[src/rtl/uart_tx.sv]
// Tick-driven UART transmitter: 8 data bits LSB first, STOP_BITS stop bits,
// with a one-byte holding register so consecutive frames run with no idle gap.
module uart_tx #(
  parameter int DATA_BITS = 8,
  parameter int STOP_BITS = 1
) (
  input  logic                 clk,
  input  logic                 rst_n,
  input  logic                 tick,
  input  logic                 tx_valid,
  input  logic [DATA_BITS-1:0] tx_data,
  output logic                 tx_ready,
  output logic                 tx_line,
  output logic                 tx_busy,
  output logic                 tx_done
);

  localparam logic [2:0] LAST_IDX  = 3'(DATA_BITS - 1);
  localparam logic       LAST_STOP = 1'(STOP_BITS - 1);

  typedef enum logic [1:0] {IDLE, START, DATA, STOP} state_t;

  state_t               state, state_nxt;
  logic [DATA_BITS-1:0] hold, hold_nxt;
  logic [DATA_BITS-1:0] shift, shift_nxt;
  logic [2:0]           bit_idx, bit_idx_nxt;
  logic                 stop_cnt, stop_cnt_nxt;
  logic                 ready_nxt, line_nxt, busy_nxt, done_nxt;
  logic                 load;

  always_ff @(posedge clk or negedge rst_n) begin
    if (!rst_n) begin
      state    <= IDLE;
      hold     <= '0;
      shift    <= '0;
      bit_idx  <= '0;
      stop_cnt <= 1'b0;
      tx_ready <= 1'b1;
      tx_line  <= 1'b1;
      tx_busy  <= 1'b0;
      tx_done  <= 1'b0;
    end else begin
      state    <= state_nxt;
      hold     <= hold_nxt;
      shift    <= shift_nxt;
      bit_idx  <= bit_idx_nxt;
      stop_cnt <= stop_cnt_nxt;
      tx_ready <= ready_nxt;
      tx_line  <= line_nxt;
      tx_busy  <= busy_nxt;
      tx_done  <= done_nxt;
    end
  end

  // tx_ready low means the holding register is full; a tick in IDLE or at the
  // end of the last stop bit then moves it straight into the shift register.
  always_comb begin
    state_nxt    = state;
    hold_nxt     = hold;
    shift_nxt    = shift;
    bit_idx_nxt  = bit_idx;
    stop_cnt_nxt = stop_cnt;
    ready_nxt    = tx_ready;
    line_nxt     = tx_line;
    busy_nxt     = tx_busy;
    done_nxt     = 1'b0;
    load         = 1'b0;

    if (tick) begin
      unique case (state)
        IDLE: begin
          if (!tx_ready) load = 1'b1;
        end
        START: begin
          line_nxt    = shift[0];
          shift_nxt   = shift >> 1;
          bit_idx_nxt = 3'd0;
          state_nxt   = DATA;
        end
        DATA: begin
          if (bit_idx == LAST_IDX) begin
            line_nxt     = 1'b1;
            stop_cnt_nxt = 1'b0;
            state_nxt    = STOP;
          end else begin
            line_nxt    = shift[0];
            shift_nxt   = shift >> 1;
            bit_idx_nxt = bit_idx + 3'd1;
          end
        end
        STOP: begin
          if (stop_cnt != LAST_STOP) begin
            stop_cnt_nxt = stop_cnt + 1'b1;
            line_nxt     = 1'b1;
          end else begin
            done_nxt = 1'b1;
            if (!tx_ready) begin
              load = 1'b1;
            end else begin
              line_nxt  = 1'b1;
              busy_nxt  = 1'b0;
              state_nxt = IDLE;
            end
          end
        end
        default: state_nxt = IDLE;
      endcase
    end

    // An accept needs an empty holding register, so it can never collide with a load.
    if (load) begin
      shift_nxt = hold;
      hold_nxt  = '0;
      ready_nxt = 1'b1;
      line_nxt  = 1'b0;
      busy_nxt  = 1'b1;
      state_nxt = START;
    end else if (tx_valid && tx_ready) begin
      hold_nxt  = tx_data;
      ready_nxt = 1'b0;
    end
  end

endmodule

[config.mk]
export PLATFORM = asap7
export DESIGN_NAME = uart_tx
export DESIGN_NICKNAME = d
export VERILOG_FILES = /design/src/rtl/uart_tx.sv
export SDC_FILE = /design/constraint.sdc
export NUM_CORES = 1
export LEC_CHECK = 0
export ABC_AREA = 1
export BUFFER_PORTS_ARGS = -buffer_cell BUFx3_ASAP7_75t_R
export CAP_MARGIN = 15
export CORE_ASPECT_RATIO = 0.7
export CORE_MARGIN = 3
export CORE_UTILIZATION = 59
export CORNER = BC
export DETAILED_ROUTE_END_ITERATION = 16
export PLACE_DENSITY = 0.88
export SLEW_MARGIN = 25
export SYNTH_ARGS = -nofsm -noshare
export SYNTH_HDL_FRONTEND = slang
export SYNTH_SLANG_ARGS = --single-unit
export TNS_END_PERCENT = 5
[constraint.sdc]
# times in ps, capacitances in fF
create_clock -name clk -period 240 [get_ports clk]
set_input_delay 48 -clock clk [delete_from_list [all_inputs] [get_ports clk]]
set_output_delay 48 -clock clk [all_outputs]
set_load 10 [all_outputs]
[asap7_excerpts/config.mk]
# Excerpt of asap7/config.mk
# The design's config.mk overrides what is set with ?=.
export DONT_USE_CELLS          = *x1p*_ASAP7* *xp*_ASAP7*
export DONT_USE_CELLS          += SDF* ICG*
export IO_PLACER_H             ?= M4
export IO_PLACER_V             ?= M5
export PLACE_DENSITY ?= 0.60
export MIN_ROUTING_LAYER       ?= M2
export MIN_CLK_ROUTING_LAYER   ?= M4
export MAX_ROUTING_LAYER       ?= M7
[asap7_excerpts/tech.lef]
# Excerpt of asap7/lef/asap7_tech_1x_201209.lef
LAYER M1
  TYPE ROUTING ;
  DIRECTION VERTICAL ;
  PITCH 0.036 ;
  WIDTH 0.018 ;
END M1
LAYER M2
  TYPE ROUTING ;
  DIRECTION HORIZONTAL ;
  WIDTH 0.018 ;
  PITCH 0.045 0.036 ;
END M2
LAYER M3
  TYPE ROUTING ;
  DIRECTION VERTICAL ;
  PITCH 0.036 ;
  WIDTH 0.018 ;
END M3
LAYER M4
  TYPE ROUTING ;
  DIRECTION HORIZONTAL ;
  PITCH 0.048 ;
  WIDTH 0.024 ;
END M4
LAYER M5
  TYPE ROUTING ;
  DIRECTION VERTICAL ;
  PITCH 0.048 ;
  WIDTH 0.024 ;
END M5
LAYER M6
  TYPE ROUTING ;
  DIRECTION HORIZONTAL ;
  PITCH 0.064 ;
  WIDTH 0.032 ;
END M6
LAYER M7
  TYPE ROUTING ;
  DIRECTION VERTICAL ;
  PITCH 0.064 ;
  WIDTH 0.032 ;
  TYPE ROUTING ;
  DIRECTION VERTICAL ;
END M7
# Excerpt of asap7/lef/asap7sc7p5t_28_R_1x_220121a.lef
SITE asap7sc7p5t
  CLASS CORE ;
  SIZE 0.054 BY 0.270 ;
END asap7sc7p5t
[asap7_excerpts/setRC.tcl]
# Excerpt of asap7/setRC.tcl
# kohm/um and fF/um, for estimates until the routed wires are extracted.
set_layer_rc -layer M2 -resistance 4.62311E-02 -capacitance 1.84542E-01
set_layer_rc -layer M3 -resistance 3.63251E-02 -capacitance 1.53955E-01
set_layer_rc -layer M4 -resistance 2.03083E-02 -capacitance 1.89434E-01
set_layer_rc -layer M5 -resistance 1.93005E-02 -capacitance 1.71593E-01
set_layer_rc -layer M6 -resistance 1.18619E-02 -capacitance 1.76146E-01
set_layer_rc -layer M7 -resistance 1.25311E-02 -capacitance 1.47030E-01
set_wire_rc -signal -resistance 3.23151E-02 -capacitance 1.73323E-01
set_wire_rc -clock -resistance 5.13971E-02 -capacitance 1.44549E-01
[asap7_excerpts/cells.lib]
/* An excerpt, not the whole library; the values are those that the flow read. It holds, for a
   selection of cell families, the type with the most instances after synthesis of the first run. It
   also covers part of the worst setup path after layout of the first run. Delay tables are given
   for some arcs of that path. Of an arc's conditions, only those that set its delay on the path are
   kept. Units and nominal conditions, the same in each file, are given once. Other cells,
   attributes and tables are omitted. */
/* asap7/lib/NLDM/asap7sc7p5t_AO_RVT_FF_nldm_211120.lib.gz */
library (asap7sc7p5t_AO_RVT_FF_nldm_211120) {
  delay_model : table_lookup;
  capacitive_load_unit (1,ff);
  leakage_power_unit : "1pW";
  time_unit : "1ps";
  voltage_unit : "1V";
  input_threshold_pct_fall : 50;
  input_threshold_pct_rise : 50;
  nom_temperature : 0;
  nom_voltage : 0.77;
  output_threshold_pct_fall : 50;
  output_threshold_pct_rise : 50;
  slew_lower_threshold_pct_fall : 10;
  slew_lower_threshold_pct_rise : 10;
  slew_upper_threshold_pct_fall : 90;
  slew_upper_threshold_pct_rise : 90;
  operating_conditions (PVT_0P77V_0C) {
    process : 1;
    temperature : 0;
    voltage : 0.77;
  }
  lu_table_template (delay_template_7x7_x1) {
    variable_1 : input_net_transition;
    variable_2 : total_output_net_capacitance;
  }
  cell (AOI21x1_ASAP7_75t_R) {
    area : 0.11664;
    pin (Y) {
      direction : output;
      function : "(!A1 * !B) + (!A2 * !B)";
      timing () {
        related_pin : "B";
        timing_sense : negative_unate;
        timing_type : combinational;
        when : "(A1 * !A2)";
        cell_rise (delay_template_7x7_x1) {
          index_1 ("5, 10, 20, 40, 80, 160, 320");
          index_2 ("0.36, 0.72, 1.44, 2.88, 5.76, 11.52, 23.04");
          values ( \
            "6.58224, 7.57425, 9.47029, 13.229, 20.5693, 35.1955, 64.3612", \
            "8.05003, 9.04459, 10.9626, 14.6989, 22.0752, 36.696, 65.8836", \
            "10.1169, 11.4443, 13.8547, 17.8818, 25.2913, 39.8242, 68.9943", \
            "12.9424, 14.6526, 17.8209, 23.0963, 31.6689, 46.3363, 75.462", \
            "16.785, 19.029, 23.0274, 29.9133, 41.2563, 59.0409, 88.1461", \
            "22.3696, 25.2988, 30.3598, 39.3327, 54.1722, 77.5126, 113.554", \
            "30.5717, 34.2711, 40.972, 52.4448, 71.599, 102.22, 149.492" \
          );
        }
      }
    }
    pin (A1) {
      direction : input;
      capacitance : 1.23979;
    }
    pin (A2) {
      direction : input;
      capacitance : 1.08977;
    }
    pin (B) {
      direction : input;
      capacitance : 1.24162;
    }
  }
}
/* asap7/lib/NLDM/asap7sc7p5t_INVBUF_RVT_FF_nldm_220122.lib.gz */
library (asap7sc7p5t_INVBUF_RVT_FF_nldm_211120) {
  lu_table_template (delay_template_7x7_x1) {
    variable_1 : input_net_transition;
    variable_2 : total_output_net_capacitance;
  }
  cell (INVx1_ASAP7_75t_R) {
    area : 0.04374;
    leakage_power () {
      value : 32.6162;
    }
    pin (Y) {
      direction : output;
      function : "!A";
    }
    pin (A) {
      direction : input;
      capacitance : 0.683716;
    }
  }
  cell (INVx2_ASAP7_75t_R) {
    area : 0.05832;
    pin (Y) {
      direction : output;
      function : "!A";
      timing () {
        related_pin : "A";
        timing_sense : negative_unate;
        timing_type : combinational;
        cell_rise (delay_template_7x7_x1) {
          index_1 ("5, 10, 20, 40, 80, 160, 320");
          index_2 ("1.44, 2.88, 5.76, 11.52, 23.04, 46.08, 92.16");
          values ( \
            "4.89116, 6.83512, 10.7036, 18.2808, 33.4802, 63.7118, 124.294", \
            "6.27745, 8.52927, 12.3304, 19.9639, 35.1223, 65.3697, 125.889", \
            "8.25895, 11.2629, 15.8389, 23.4689, 38.5453, 68.7406, 129.233", \
            "10.978, 14.9511, 21.1601, 30.3434, 45.7047, 75.9444, 136.188", \
            "14.7425, 20.1642, 28.4331, 40.8575, 59.4439, 89.9515, 150.031", \
            "20.3441, 27.3995, 38.5863, 55.3843, 80.322, 117.479, 178.268", \
            "28.7247, 38.2065, 52.6754, 75.2637, 109.333, 159.068, 234.122" \
          );
        }
      }
    }
    pin (A) {
      direction : input;
      capacitance : 1.32045;
    }
  }
}
/* asap7/lib/NLDM/asap7sc7p5t_OA_RVT_FF_nldm_211120.lib.gz */
library (asap7sc7p5t_OA_RVT_FF_nldm_211120) {
  cell (OAI21x1_ASAP7_75t_R) {
    area : 0.11664;
    leakage_power () {
      value : 91.5746;
    }
    pin (Y) {
      direction : output;
      function : "(!A1 * !A2) + (!B)";
    }
    pin (A1) {
      direction : input;
      capacitance : 1.23921;
    }
    pin (A2) {
      direction : input;
      capacitance : 1.07892;
    }
    pin (B) {
      direction : input;
      capacitance : 1.37889;
    }
  }
}
/* asap7/lib/NLDM/asap7sc7p5t_SIMPLE_RVT_FF_nldm_211120.lib.gz */
library (asap7sc7p5t_SIMPLE_RVT_FF_nldm_250407) {
  lu_table_template (delay_template_7x7) {
    variable_1 : input_net_transition;
    variable_2 : total_output_net_capacitance;
  }
  cell (NAND2x1_ASAP7_75t_R) {
    area : 0.08748;
    cell_leakage_power : 73.0228;
    leakage_power () {
      value : 73.0228;
    }
    pin (Y) {
      direction : output;
      function : "(!A) + (!B)";
      timing () {
        related_pin : "A";
        timing_sense : negative_unate;
        timing_type : combinational;
        cell_rise (delay_template_7x7) {
          index_1 ("5, 10, 20, 40, 80, 160, 320");
          index_2 ("0.72, 1.44, 2.88, 5.76, 11.52, 23.04, 46.08");
          values ( \
            "7.75494, 9.7572, 13.6493, 21.2951, 36.4812, 66.7706, 127.311", \
            "9.39398, 11.4082, 15.3268, 23.0008, 38.2052, 68.507, 129.047", \
            "12.2943, 14.6909, 18.764, 26.4519, 41.6977, 72.0438, 132.584", \
            "16.4925, 19.5726, 24.8797, 33.49, 48.736, 79.0879, 139.679", \
            "22.6271, 26.6672, 33.6571, 44.9163, 62.784, 93.2773, 153.858", \
            "31.9254, 37.2873, 46.4897, 61.2265, 84.8613, 121.191, 182.38", \
            "47.13, 54.009, 65.6682, 85.2453, 116.418, 164.373, 238.201" \
          );
        }
      }
    }
    pin (A) {
      direction : input;
      capacitance : 1.07898;
    }
    pin (B) {
      direction : input;
      capacitance : 1.08055;
    }
  }
}
/* asap7/lib/NLDM/asap7sc7p5t_SEQ_RVT_FF_nldm_220123.lib */
library (asap7sc7p5t_SEQ_RVT_FF_nldm_220123) {
  cell (DFFASRHQNx1_ASAP7_75t_R) {
    area : 0.37908;
    leakage_power () {
      value : 190.671;
    }
    pin (QN) {
      direction : output;
      function : "IQN";
    }
    pin (CLK) {
      direction : input;
      capacitance : 0.503152;
    }
    pin (D) {
      direction : input;
      capacitance : 0.623429;
    }
    pin (RESETN) {
      direction : input;
      capacitance : 0.802909;
    }
    pin (SETN) {
      direction : input;
      capacitance : 1.16446;
    }
    ff (IQN,IQNN) {
      clear : "!SETN";
      clocked_on : "CLK";
      next_state : "!D";
      preset : "!RESETN";
    }
  }
}
Cells and area after synthesis of the first run, for the excerpt's cell types

Instances and area:

| cell type        | count | area (um2) |
|---|---|---|
| NAND2x1          | 40    | 3.499 |
| DFFASRHQNx1      | 25    | 9.477 |
| INVx1            | 24    | 1.050 |
| OAI21x1          | 14    | 1.633 |
| AOI21x1          | 4     | 0.467 |
| INVx2            | 1     | 0.058 |
| other types (18) | 54    | 5.861 |
| total            | 162   | 22.045 |

Worst setup path after layout of the first run, arc by arc

Extracted parasitics: loads include the wires, and delays are computed at the effective capacitance, not at the whole load.

Path type: flip-flop to flip-flop
Clock arrival at the launching flip-flop: 36.2 ps

Arc by arc:

| cell type   | arc     | edges      | input wire delay (ps) | input slew (ps) | output load (fF) | arc delay (ps) |
|---|---|---|---|---|---|---|
| DFFASRHQNx1 | CLK->QN | rise->fall | 0.0                   | 30.9            | 6.18             | 63.7 |
| INVx2       | A->Y    | fall->rise | 0.6                   | 43.9            | 5.22             | 20.4 |
| NAND2x1     | B->Y    | rise->fall | 0.5                   | 26.6            | 3.52             | 16.4 |
| NAND2x2     | A->Y    | fall->rise | 0.2                   | 25.5            | 10.60            | 26.6 |
| NOR2x2      | B->Y    | rise->fall | 0.7                   | 40.5            | 3.98             | 16.6 |
| AOI21x1     | B->Y    | fall->rise | 0.3                   | 20.6            | 8.71             | 32.4 |
| NAND2x1     | B->Y    | rise->fall | 1.1                   | 57.9            | 1.15             | 11.8 |
| NAND2x1     | A->Y    | fall->rise | 0.1                   | 16.8            | 0.88             | 11.9 |

Arrival time: 239.7 ps
Data required time: 264.2 ps
Slack: 24.5 ps

==> impl_results.html, run 1 <==
<table>
<tr><th>Metric</th><th>Value</th></tr>
<tr><th colspan="2">Drt</th></tr>
<tr><td>Vias per cell</td><td>5.86</td></tr>
<tr><td>Post-route ant nets</td><td>0</td></tr>
<tr><td>Final wirelength</td><td>375 µm</td></tr>
<tr><td>Number of optimization iterations in the first detailed-route pass</td><td>3</td></tr>
<tr><td>Routed wirelength normalized by instance count</td><td>1.58 µm</td></tr>
<tr><td>Number of DRC markers after the initial detailed-route iteration</td><td>24</td></tr>
<tr><td>Detailed-route DRC error count</td><td>0</td></tr>
<tr><td>Detailed-route via count</td><td>1388</td></tr>
<tr><th colspan="2">Floorplan</th></tr>
<tr><td>Initial core utilization</td><td>0.627</td></tr>
<tr><td>Number of placement rows</td><td>18</td></tr>
<tr><td>Die outline width</td><td>13.3 µm</td></tr>
<tr><td>Floorplan core area</td><td>35.2 µm²</td></tr>
<tr><td>Die Y</td><td>11.1 µm</td></tr>
<tr><td>Total Die Area</td><td>148 µm²</td></tr>
<tr><td>Number of primary I/O pins</td><td>16</td></tr>
<tr><th colspan="2">Timing</th></tr>
<tr><td>Maximum clock skew at final layout</td><td>3.38 ps</td></tr>
<tr><td>Final setup vio count</td><td>0</td></tr>
<tr><td>Final max-slew violation count</td><td>0</td></tr>
<tr><td>Count of endpoints failing hold in the final timing report</td><td>0</td></tr>
<tr><td>Unrepaired setup endpoints after global routing</td><td>false</td></tr>
<tr><td>Ratio of final minimum period to clock period</td><td>0.898</td></tr>
<tr><td>Least-Margin Pin Slew</td><td>66.8 ps</td></tr>
<tr><td>Worst slew slack as a fraction of its limit</td><td>0.791</td></tr>
<tr><td>Setup total negative slack</td><td>0 ps</td></tr>
<tr><td>Peak clock frequency supported by timing</td><td>4640 MHz</td></tr>
<tr><td>Final min period</td><td>216 ps</td></tr>
<tr><th colspan="2">Global routing</th></tr>
<tr><td>Gr ovfl total</td><td>0</td></tr>
<tr><td>Overall fraction of global-route tracks in use</td><td>0.0318</td></tr>
<tr><td>Number of global-route vias before repair</td><td>1289</td></tr>
<tr><td>First-pass GRT wire length</td><td>629 µm</td></tr>
<tr><td>Largest net degree at the start of global routing</td><td>26</td></tr>
<tr><th colspan="2">Clock network</th></tr>
<tr><td>Clock Pin Slew Worst Setup and Hold Paths</td><td>31 ps</td></tr>
<tr><td>Clock insertion delay at the later pin of the skew report</td><td>37 ps</td></tr>
<tr><td>Hold-fix buffers, CTS</td><td>0</td></tr>
<tr><td>Clk root buf</td><td>BUFx2_ASAP7_75t_R</td></tr>
<tr><td>Total number of clock tree sinks</td><td>25</td></tr>
<tr><td>Clock tree from TritonCTS</td><td>done</td></tr>
<tr><td>TritonCTS Buffers</td><td>3</td></tr>
<tr><td>Clock Tree Buf Depth</td><td>2</td></tr>
<tr><td>Post-CTS setup repair buffer count</td><td>0</td></tr>
<tr><td>CTS-repair resized insts</td><td>0</td></tr>
<tr><td>Number of H-tree levels</td><td>1</td></tr>
<tr><th colspan="2">Final layout</th></tr>
<tr><td>Layout area overhead</td><td>15.9%</td></tr>
<tr><td>Final cell utilization of the core</td><td>0.726</td></tr>
<tr><td>Number of antenna diodes</td><td>0</td></tr>
<tr><td>Share of layout cells above drive strength 1</td><td>0.174</td></tr>
<tr><td>Filler instances</td><td>168</td></tr>
<tr><td>Number of standard cells in the final layout excluding fillers</td><td>237</td></tr>
<tr><td>Net total in the final layout</td><td>214</td></tr>
<tr><th colspan="2">Logic synthesis</th></tr>
<tr><td>Area of the mapped netlist</td><td>22.0 µm²</td></tr>
<tr><td>Unique masters post-synth</td><td>24</td></tr>
<tr><td>Mean Syn Cell Area</td><td>0.136 µm²</td></tr>
<tr><td>Sequential cell area fraction in the yosys report</td><td>0.430</td></tr>
<tr><td>Cells after Synth</td><td>162</td></tr>
<tr><td>Number of flip-flops and latches in the synthesized netlist</td><td>25</td></tr>
<tr><td>Warnings, synthesis</td><td>1</td></tr>
<tr><th colspan="2">Critical path</th></tr>
<tr><td>Type of the setup path with the least slack</td><td>flop to flop</td></tr>
<tr><td>Cell family contributing the most delay on the critical path</td><td>simple AND/OR/NAND/NOR gates</td></tr>
<tr><td>Required time of the critical path</td><td>264 ps</td></tr>
<tr><td>Critical path cell sequence</td><td>INVx2, NAND2x1, NAND2x2, NOR2x2, AOI21x1, NAND2x1, NAND2x1</td></tr>
<tr><td>Total buffers and inverters traversed by the critical path</td><td>1</td></tr>
<tr><td>Worst path most repeated cell</td><td>NAND2x1_ASAP7_75t_R</td></tr>
<tr><td>Crit path max-delay cell type</td><td>DFFASRHQNx1_ASAP7_75t_R</td></tr>
<tr><td>Critical Path End Type</td><td>flop</td></tr>
<tr><td>Critical Path Max Stage Delay</td><td>64 ps</td></tr>
<tr><td>Worst-path fanout max</td><td>8</td></tr>
<tr><td>Data arrival time of the critical path</td><td>240 ps</td></tr>
<tr><td>Critical path launch point type</td><td>flop</td></tr>
<tr><th colspan="2">Place</th></tr>
<tr><td>DP HPWL</td><td>307 µm</td></tr>
<tr><td>Placer Congestion</td><td>0.499</td></tr>
<tr><td>Cell count after placement</td><td>233</td></tr>
<tr><td>Input/output buffers</td><td>15</td></tr>
<tr><th colspan="2">Outcome</th></tr>
<tr><td>Run status</td><td>finished clean</td></tr>
<tr><th colspan="2">Power</th></tr>
<tr><td>Leakage</td><td>12.2 nW</td></tr>
<tr><td>Power density relative to cell area</td><td>33000 nW/µm²</td></tr>
<tr><td>Max VDD drop</td><td>10.5 mV</td></tr>
<tr><th colspan="2">Hold path</th></tr>
<tr><td>Worst min-delay path category</td><td>input port to asynchronous set/reset pin</td></tr>
<tr><th colspan="2">Flow run</th></tr>
<tr><td>Number of max-cap violations</td><td>0</td></tr>
</table>
[through the flow]
step	instance area, µm²	total power [mW]	hold slack [ps]	setup slack, ps
after global placement	25.1	0.747	37.8	38.7
after CTS	25.5	0.844	12.2	24.9
after floorplan	23.1	0.698	22.2	45.4
final	25.5	0.844	11.5	24.5
after detailed placement	25.1	0.754	38.6	31.2
after global routing	25.5	0.873	12.2	16.3
[worst reg2reg max path, delay by kind of cell (launching register included)]
| kind | cells | stage delay (ps) |
|---|---|---|
| buffers and inverters | 1 | 21 |
| AO/OA/AOI/OAI | 1 | 33 |
| flip-flops | 1 | 64 |
| AND/OR/NAND/NOR | 5 | 86 |
[cell type report]
type	count	area [µm²]	area share
sequential	25	9.48	0.371
tie	25	1.09	0.0428
multi-input combinational	104	10.8	0.423
tap	36	1.05	0.0411
clock buffer	4	0.452	0.0177
timing repair buffer	16	1.40	0.0548
inverter	27	1.27	0.0497
[worst paths after layout]
path	from	to	slack, ps	cells past startpoint
setup reg to reg	state[0]	shift[2]	24	7
hold reg to reg	tx_busy	tx_busy	39	1
setup / recovery	state[0]	shift[2]	24	7
min in group clk	tick	state[1]	22	2
hold / removal	rst_n	tx_busy	12	1
max in group asynchronous	rst_n	tx_ready	196	1
[state kept, by name (all words and copies together) (netlist names)]
name,flops
hold,8
shift,8
bit_idx,3
state,2
tx_busy,1
tx_done,1
tx_line,1
tx_ready,1
[routing by layer]
metal	vias to the layer above	routed length, µm	GRT usage
M6	0	0	0
M2	747	140	0.0726
M3	77	160	0.0529
M5	0	8	0.00604
M7	-	0	0
M4	6	65	0.0252
M1	558	-	-
[cells in the final DEF, fill, tap and decap left out]
| cell | netlist | routed |
|---|---|---|
| AND2x2_ASAP7_75t_R | 1 | 1 |
| AND3x1_ASAP7_75t_R | 8 | 8 |
| AO21x1_ASAP7_75t_R | 13 | 13 |
| AOI21x1_ASAP7_75t_R | 4 | 4 |
| AOI22x1_ASAP7_75t_R | 1 | 1 |
| BUFx12_ASAP7_75t_R | 0 | 1 |
| BUFx2_ASAP7_75t_R | 3 | 3 |
| BUFx3_ASAP7_75t_R | 1 | 16 |
| DFFASRHQNx1_ASAP7_75t_R | 25 | 25 |
| INVx1_ASAP7_75t_R | 24 | 24 |
| INVx2_ASAP7_75t_R | 1 | 1 |
| INVx3_ASAP7_75t_R | 1 | 1 |
| INVx4_ASAP7_75t_R | 1 | 1 |
| NAND2x1_ASAP7_75t_R | 40 | 40 |
| NAND2x2_ASAP7_75t_R | 3 | 3 |
| NAND3x1_ASAP7_75t_R | 7 | 7 |
| NOR2x1_ASAP7_75t_R | 4 | 4 |
| NOR2x2_ASAP7_75t_R | 4 | 4 |
| NOR3x1_ASAP7_75t_R | 1 | 1 |
| OA211x2_ASAP7_75t_R | 1 | 1 |
| OA21x2_ASAP7_75t_R | 2 | 2 |
| OAI21x1_ASAP7_75t_R | 14 | 14 |
| TIEHIx1_ASAP7_75t_R | 1 | 25 |
| XOR2x2_ASAP7_75t_R | 1 | 1 |
[power by group]
group          switching (mW)  total, mW  internal [mW]
Combinational           0.324      0.479          0.155
Clock                  0.0476     0.0931         0.0455
Sequential             0.0504      0.271          0.221
Total                   0.422      0.844          0.421
[synthesized netlist by cell type, drive strengths merged]
| cell | instances | area, µm² |
|---|---|---|
| AND2 | 1 | 0.0875 |
| AND3 | 8 | 0.700 |
| AO21 | 13 | 1.14 |
| AOI21 | 4 | 0.467 |
| AOI22 | 1 | 0.146 |
| BUF | 5 | 0.452 |
| DFFASRHQN | 25 | 9.48 |
| INV | 27 | 1.27 |
| NAND2 | 43 | 3.94 |
| NAND3 | 7 | 1.12 |
| NOR2 | 8 | 0.933 |
| NOR3 | 1 | 0.160 |
| OA21 | 2 | 0.204 |
| OA211 | 1 | 0.117 |
| OAI21 | 14 | 1.63 |
| TIEHI | 1 | 0.0437 |
| XOR2 | 1 | 0.160 |
[kinds of logic (layout without fill, tap and decap cells)]
kind of cell / after synthesis / in the layout / share of synthesized area
other cells: 1 / 25 / 0.00198
flops: 25 / 25 / 0.430
buf+inv: 32 / 47 / 0.0780
compound gates: 35 / 35 / 0.168
simple gates: 68 / 68 / 0.315
xor+xnor: 1 / 1 / 0.00728
Note: power is estimated with default switching activity, not from simulation.
==> run 2: changes to the inputs <==
- MAX_ROUTING_LAYER: not set -> M5
==> impl_results.html, run 2 (synthesis gave the netlist of run 1 again) <==
<table>
<tr><th>Metric</th><th>Value</th></tr>
<tr><th colspan="2">Global routing</th></tr>
<tr><td>Largest net degree at the start of global routing</td><td>26</td></tr>
<tr><td>Gr ovfl total</td><td>0</td></tr>
<tr><td>First-pass GRT wire length</td><td>627 µm</td></tr>
<tr><td>Overall fraction of global-route tracks in use</td><td>0.0416</td></tr>
<tr><td>Number of global-route vias before repair</td><td>1309</td></tr>
<tr><th colspan="2">Place</th></tr>
<tr><td>Pre-CTS WS</td><td>31.7 ps</td></tr>
<tr><td>Placer Congestion</td><td>0.546</td></tr>
<tr><td>Cell count after placement</td><td>233</td></tr>
<tr><td>Input/output buffers</td><td>15</td></tr>
<tr><td>Cell area after placement</td><td>25.1 µm²</td></tr>
<tr><td>DP HPWL</td><td>324 µm</td></tr>
<tr><th colspan="2">Timing</th></tr>
<tr><td>Maximum clock skew at final layout</td><td>3.52 ps</td></tr>
<tr><td>Setup total negative slack</td><td>0 ps</td></tr>
<tr><td>Unrepaired setup endpoints after global routing</td><td>false</td></tr>
<tr><td>Worst setup slack after layout</td><td>26.1 ps</td></tr>
<tr><td>Least-Margin Pin Slew</td><td>69.2 ps</td></tr>
<tr><td>Peak clock frequency supported by timing</td><td>4670 MHz</td></tr>
<tr><td>Final max-slew violation count</td><td>0</td></tr>
<tr><td>Final setup vio count</td><td>0</td></tr>
<tr><td>Worst slew slack as a fraction of its limit</td><td>0.784</td></tr>
<tr><td>Ratio of final minimum period to clock period</td><td>0.891</td></tr>
<tr><td>Final min period</td><td>214 ps</td></tr>
<tr><td>Count of endpoints failing hold in the final timing report</td><td>0</td></tr>
<tr><th colspan="2">Critical path</th></tr>
<tr><td>Type of the setup path with the least slack</td><td>flop to primary output</td></tr>
<tr><td>Required time of the critical path</td><td>192 ps</td></tr>
<tr><td>Worst-path fanout max</td><td>12</td></tr>
<tr><td>Data arrival time of the critical path</td><td>166 ps</td></tr>
<tr><td>Critical Path End Type</td><td>primary output</td></tr>
<tr><td>Worst R2R Setup Slack</td><td>26 ps</td></tr>
<tr><td>Critical path launch point type</td><td>flop</td></tr>
<tr><th colspan="2">Clock network</th></tr>
<tr><td>Clock tree from TritonCTS</td><td>done</td></tr>
<tr><td>Hold-fix buffers, CTS</td><td>0</td></tr>
<tr><td>Clock insertion delay at the later pin of the skew report</td><td>37 ps</td></tr>
<tr><td>Post-CTS setup repair buffer count</td><td>0</td></tr>
<tr><td>Clock Pin Slew Worst Setup and Hold Paths</td><td>31 ps</td></tr>
<tr><td>CTS-repair resized insts</td><td>0</td></tr>
<tr><td>Clock Tree Buf Depth</td><td>2</td></tr>
<tr><td>Clk root buf</td><td>BUFx2_ASAP7_75t_R</td></tr>
<tr><td>TritonCTS Buffers</td><td>3</td></tr>
<tr><td>Total number of clock tree sinks</td><td>25</td></tr>
<tr><td>Number of H-tree levels</td><td>1</td></tr>
<tr><th colspan="2">Final layout</th></tr>
<tr><td>Number of antenna diodes</td><td>0</td></tr>
<tr><td>Filler instances</td><td>168</td></tr>
<tr><td>Net total in the final layout</td><td>214</td></tr>
<tr><td>Number of standard cells in the final layout excluding fillers</td><td>237</td></tr>
<tr><td>Most common library cell in the layout ignoring fill and taps</td><td>NAND2x1_ASAP7_75t_R</td></tr>
<tr><td>Largest registers in the final layout</td><td>hold: 8 flops, shift: 8 flops, bit_idx: 3 flops</td></tr>
<tr><td>Finished layout cell area</td><td>25.5 µm²</td></tr>
<tr><td>Share of layout cells above drive strength 1</td><td>0.174</td></tr>
<tr><td>Layout area overhead</td><td>15.9%</td></tr>
<tr><td>Commonest non-fill, non-tap cells in the layout</td><td>40 x NAND2x1_ASAP7_75t_R, 25 x DFFASRHQNx1_ASAP7_75t_R, 25 x TIEHIx1_ASAP7_75t_R</td></tr>
<tr><th colspan="2">Drt</th></tr>
<tr><td>Number of optimization iterations in the first detailed-route pass</td><td>2</td></tr>
<tr><td>Detailed-route DRC error count</td><td>0</td></tr>
<tr><td>Vias per cell</td><td>5.89</td></tr>
<tr><td>Detailed-route via count</td><td>1396</td></tr>
<tr><td>Final wirelength</td><td>387 µm</td></tr>
<tr><td>Number of DRC markers after the initial detailed-route iteration</td><td>35</td></tr>
<tr><td>Post-route ant nets</td><td>0</td></tr>
<tr><td>Routed wirelength normalized by instance count</td><td>1.63 µm</td></tr>
<tr><th colspan="2">Floorplan</th></tr>
<tr><td>Die outline width</td><td>13.3 µm</td></tr>
<tr><td>Total Die Area</td><td>148 µm²</td></tr>
<tr><td>Number of primary I/O pins</td><td>16</td></tr>
<tr><td>Floorplan core area</td><td>35.2 µm²</td></tr>
<tr><td>Initial core utilization</td><td>0.627</td></tr>
<tr><td>Number of placement rows</td><td>18</td></tr>
<tr><td>Die Y</td><td>11.1 µm</td></tr>
<tr><th colspan="2">Power</th></tr>
<tr><td>Fraction of power spent switching nets</td><td>0.501</td></tr>
<tr><td>Leakage</td><td>12.2 nW</td></tr>
<tr><td>Seq pwr share</td><td>0.322</td></tr>
<tr><td>Power density relative to cell area</td><td>33000 nW/µm²</td></tr>
<tr><td>Fraction of power consumed by the clock network</td><td>0.109</td></tr>
<tr><td>Share of total power in combinational logic</td><td>0.568</td></tr>
<tr><td>Design Power</td><td>0.844 mW</td></tr>
<tr><td>Sw Pwr</td><td>0.423 mW</td></tr>
<tr><td>Internal Dissipation</td><td>0.421 mW</td></tr>
<tr><td>Max VDD drop</td><td>9.87 mV</td></tr>
<tr><th colspan="2">Flow run</th></tr>
<tr><td>Number of max-cap violations</td><td>0</td></tr>
<tr><th colspan="2">Hold path</th></tr>
<tr><td>Worst min-delay path category</td><td>input port to asynchronous set/reset pin</td></tr>
<tr><th colspan="2">Outcome</th></tr>
<tr><td>Run status</td><td>finished clean</td></tr>
</table>
==> run 2: worst paths after layout <==
path | startpoint | to | cells past startpoint
hold reg to reg | tx_busy | tx_busy | 1
hold / removal | rst_n | tx_busy | 1
min in group clk | tick | state[1] | 2
setup reg to reg | state[0] | shift[4] | 7
setup / recovery | tx_ready | tx_ready | 2
max in group asynchronous | rst_n | tx_ready | 1
==> run 2: layer usage <==
metal	track usage	routed length, µm	vias to the layer above
M1	-	-	558
M7	-	0	-
M2	0.0712	150	774
M4	0.0249	52	4
M5	0.00521	7	0
M6	-	0	0
M3	0.0556	177	60
==> run 2: power by group through the flow <==
| stage | clock (mW) | sequential (mW) | combinational, mW |
|---|---|---|---|
| 2_1_floorplan | 0 | 0.266 | 0.432 |
| 3_3_place_gp | 0 | 0.275 | 0.472 |
| 3_5_place_dp | 0 | 0.278 | 0.479 |
| 4_1_cts | 0.0934 | 0.273 | 0.480 |
| 5_1_grt | 0.0964 | 0.276 | 0.500 |
| 6_report | 0.0924 | 0.272 | 0.480 |
==> run 2: area by class of cell <==
cell class / instances / area [µm²] / share of cell area
tie: 25 / 1.09 / 0.0428
sequential: 25 / 9.48 / 0.371
timing repair buffer: 16 / 1.40 / 0.0548
tap: 36 / 1.05 / 0.0411
inverter: 27 / 1.27 / 0.0497
multi-input combinational: 104 / 10.8 / 0.423
clock buffer: 4 / 0.452 / 0.0177
==> run 2: stage by stage <==
stage | hold WS [ps] | utilization
global placement | 37.8 | 0.714
finish | 10.9 | 0.726
global route | 11.5 | 0.726
detailed placement | 39.2 | 0.714
CTS | 11.9 | 0.726
floorplan | 22.2 | -
==> run 2: worst max-delay path, cell delays in order, from the launching register on <==
cell and delay, ps:
DFFASRHQNx1_ASAP7_75t_R 56, INVx1_ASAP7_75t_R 38, BUFx3_ASAP7_75t_R 31
==> run 3: changes to the inputs <==
- CORE_UTILIZATION: 59 -> 40
- PLACE_DENSITY: 0.88 -> 0.66
- SKIP_LAST_GASP: not set -> 1
==> impl_results.html, run 3 (synthesis gave the netlist of run 1 again) <==
<table>
<tr><th>Metric</th><th>Value</th></tr>
<tr><th colspan="2">Timing</th></tr>
<tr><td>Ratio of final minimum period to clock period</td><td>0.890</td></tr>
<tr><td>Maximum clock skew at final layout</td><td>3.68 ps</td></tr>
<tr><td>Least-Margin Pin Slew</td><td>72.3 ps</td></tr>
<tr><td>Final setup vio count</td><td>0</td></tr>
<tr><td>Worst slew slack as a fraction of its limit</td><td>0.774</td></tr>
<tr><td>Unrepaired setup endpoints after global routing</td><td>false</td></tr>
<tr><td>Final min period</td><td>214 ps</td></tr>
<tr><td>Final max-slew violation count</td><td>0</td></tr>
<tr><td>Count of endpoints failing hold in the final timing report</td><td>0</td></tr>
<tr><td>Peak clock frequency supported by timing</td><td>4680 MHz</td></tr>
<tr><td>Setup total negative slack</td><td>0 ps</td></tr>
<tr><th colspan="2">Power</th></tr>
<tr><td>Power density relative to cell area</td><td>32000 nW/µm²</td></tr>
<tr><td>Internal Dissipation</td><td>0.402 mW</td></tr>
<tr><td>Sw Pwr</td><td>0.421 mW</td></tr>
<tr><td>Seq pwr share</td><td>0.325</td></tr>
<tr><td>Leakage</td><td>12.0 nW</td></tr>
<tr><td>Fraction of power consumed by the clock network</td><td>0.085</td></tr>
<tr><td>Fraction of power spent switching nets</td><td>0.512</td></tr>
<tr><td>Share of total power in combinational logic</td><td>0.590</td></tr>
<tr><td>Max VDD drop</td><td>11.8 mV</td></tr>
<tr><td>Design Power</td><td>0.823 mW</td></tr>
<tr><th colspan="2">Final layout</th></tr>
<tr><td>Net total in the final layout</td><td>215</td></tr>
<tr><td>Share of layout cells above drive strength 1</td><td>0.178</td></tr>
<tr><td>Final cell utilization of the core</td><td>0.492</td></tr>
<tr><td>Number of standard cells in the final layout excluding fillers</td><td>246</td></tr>
<tr><td>Most common library cell in the layout ignoring fill and taps</td><td>NAND2x1_ASAP7_75t_R</td></tr>
<tr><td>Commonest non-fill, non-tap cells in the layout</td><td>40 x NAND2x1_ASAP7_75t_R, 25 x DFFASRHQNx1_ASAP7_75t_R, 25 x TIEHIx1_ASAP7_75t_R</td></tr>
<tr><td>Largest registers in the final layout</td><td>hold: 8 flops, shift: 8 flops, bit_idx: 3 flops</td></tr>
<tr><td>Filler instances</td><td>301</td></tr>
<tr><td>Layout area overhead</td><td>16.6%</td></tr>
<tr><td>Number of antenna diodes</td><td>0</td></tr>
<tr><th colspan="2">Critical path</th></tr>
<tr><td>Data arrival time of the critical path</td><td>166 ps</td></tr>
<tr><td>Crit path max-delay cell type</td><td>DFFASRHQNx1_ASAP7_75t_R</td></tr>
<tr><td>Critical Path End Type</td><td>primary output</td></tr>
<tr><td>Critical path launch point type</td><td>flop</td></tr>
<tr><td>Type of the setup path with the least slack</td><td>flop to primary output</td></tr>
<tr><td>Worst-path fanout max</td><td>12</td></tr>
<tr><td>Required time of the critical path</td><td>192 ps</td></tr>
<tr><td>Critical Path Max Stage Delay</td><td>57 ps</td></tr>
<tr><td>Critical path cell sequence</td><td>INVx1, BUFx3</td></tr>
<tr><th colspan="2">Outcome</th></tr>
<tr><td>Run status</td><td>finished clean</td></tr>
<tr><th colspan="2">Place</th></tr>
<tr><td>Input/output buffers</td><td>15</td></tr>
<tr><td>Placer Congestion</td><td>0.573</td></tr>
<tr><td>Cell count after placement</td><td>242</td></tr>
<tr><td>DP HPWL</td><td>311 µm</td></tr>
<tr><th colspan="2">Drt</th></tr>
<tr><td>Final wirelength</td><td>394 µm</td></tr>
<tr><td>Detailed-route DRC error count</td><td>0</td></tr>
<tr><td>Vias per cell</td><td>5.70</td></tr>
<tr><td>Number of optimization iterations in the first detailed-route pass</td><td>2</td></tr>
<tr><td>M3 wire len</td><td>139 µm</td></tr>
<tr><td>Detailed-route via count</td><td>1403</td></tr>
<tr><td>Post-route ant nets</td><td>0</td></tr>
<tr><td>Routed length on M4</td><td>48 µm</td></tr>
<tr><td>M2 layer wirelength in the final routing</td><td>194 µm</td></tr>
<tr><td>Routed wirelength normalized by instance count</td><td>1.60 µm</td></tr>
<tr><td>Number of DRC markers after the initial detailed-route iteration</td><td>36</td></tr>
<tr><th colspan="2">Floorplan</th></tr>
<tr><td>Initial core utilization</td><td>0.422</td></tr>
<tr><td>Floorplan core area</td><td>52.3 µm²</td></tr>
<tr><td>Total Die Area</td><td>182 µm²</td></tr>
<tr><td>Die outline width</td><td>14.9 µm</td></tr>
<tr><td>Number of primary I/O pins</td><td>16</td></tr>
<tr><td>Die Y</td><td>12.2 µm</td></tr>
<tr><td>Number of placement rows</td><td>22</td></tr>
<tr><th colspan="2">Hold path</th></tr>
<tr><td>Worst min-delay path category</td><td>input port to asynchronous set/reset pin</td></tr>
<tr><th colspan="2">Clock network</th></tr>
<tr><td>Clock Pin Slew Worst Setup and Hold Paths</td><td>31 ps</td></tr>
<tr><td>Clock Tree Buf Depth</td><td>2</td></tr>
<tr><td>Total number of clock tree sinks</td><td>25</td></tr>
<tr><td>Number of H-tree levels</td><td>1</td></tr>
<tr><td>Clk root buf</td><td>BUFx2_ASAP7_75t_R</td></tr>
<tr><td>Clock insertion delay at the later pin of the skew report</td><td>37 ps</td></tr>
<tr><td>Clock tree from TritonCTS</td><td>done</td></tr>
<tr><td>Hold-fix buffers, CTS</td><td>0</td></tr>
<tr><td>CTS-repair resized insts</td><td>0</td></tr>
<tr><td>TritonCTS Buffers</td><td>3</td></tr>
<tr><td>Post-CTS setup repair buffer count</td><td>0</td></tr>
<tr><th colspan="2">Flow run</th></tr>
<tr><td>Number of max-cap violations</td><td>0</td></tr>
<tr><th colspan="2">Global routing</th></tr>
<tr><td>Largest net degree at the start of global routing</td><td>26</td></tr>
<tr><td>First-pass GRT wire length</td><td>639 µm</td></tr>
<tr><td>Gr ovfl total</td><td>0</td></tr>
<tr><td>Number of global-route vias before repair</td><td>1223</td></tr>
<tr><td>Overall fraction of global-route tracks in use</td><td>0.0350</td></tr>
</table>
-- run 3: cell types whose count changed in the layout (fill, tap and decap cells not counted) --
cell                before  now
BUFx12_ASAP7_75t_R       1    0
BUFx2_ASAP7_75t_R        3    4
BUFx3_ASAP7_75t_R       16   17
-- run 3: worst paths after layout --
kind                                from  cells after the start  slack, ps       end
max in group asynchronous          rst_n                      1        189  tx_ready
worst min-delay path               rst_n                      1          8  shift[0]
worst min register to register  shift[7]                      1         39  shift[7]
worst max-delay path            tx_ready                      2         26  tx_ready
min in group clk                    tick                      2         21  state[1]
worst max register to register  state[1]                      7         37  shift[0]
-- run 3: layout make-up --
class | count | area (µm²) | share of cell area
Clock buffer | 4 | 0.292 | 0.0113
Sequential cell | 25 | 9.48 | 0.369
Tie cell | 25 | 1.09 | 0.0425
Timing Repair Buffer | 17 | 1.49 | 0.0579
Inverter | 27 | 1.27 | 0.0493
Tap cell | 44 | 1.28 | 0.0499
Multi-Input combinational cell | 104 | 10.8 | 0.420
-- run 3: layer usage --
metal | global-route usage | share of wire | vias to the layer above
M1 | - | - | 560
M2 | 0.0697 | 0.49 | 791
M3 | 0.0367 | 0.35 | 47
M4 | 0.0189 | 0.12 | 5
M5 | 0.00819 | 0.028 | 0
M6 | - | 0 | 0
M7 | - | 0 | -
-- run 3: worst max-delay path, delay by kind of cell, from the launching register on --
kind | cells | cell delay, ps
buf+inv | 2 | 69
flops | 1 | 57
-- run 3: metrics by stage --
step / hold WS [ps] / cell area [µm²] / setup slack, ps
final: 8.04 / 25.7 / 26.3
after global routing: 9.14 / 25.7 / 17.0
after floorplan: 22.2 / 23.1 / 45.4
after CTS: 11.9 / 25.7 / 25.3
after detailed placement: 38.6 / 25.4 / 35.6
after global placement: 38.9 / 25.4 / 35.1
-- run 3: power groups by stage --
stage | Combinational [mW] | Clock, mW | Sequential [mW]
2_1_floorplan | 0.432 | 0 | 0.266
3_3_place_gp | 0.489 | 0 | 0.272
3_5_place_dp | 0.489 | 0 | 0.272
4_1_cts | 0.490 | 0.0706 | 0.268
5_1_grt | 0.512 | 0.0755 | 0.271
6_report | 0.486 | 0.0697 | 0.268
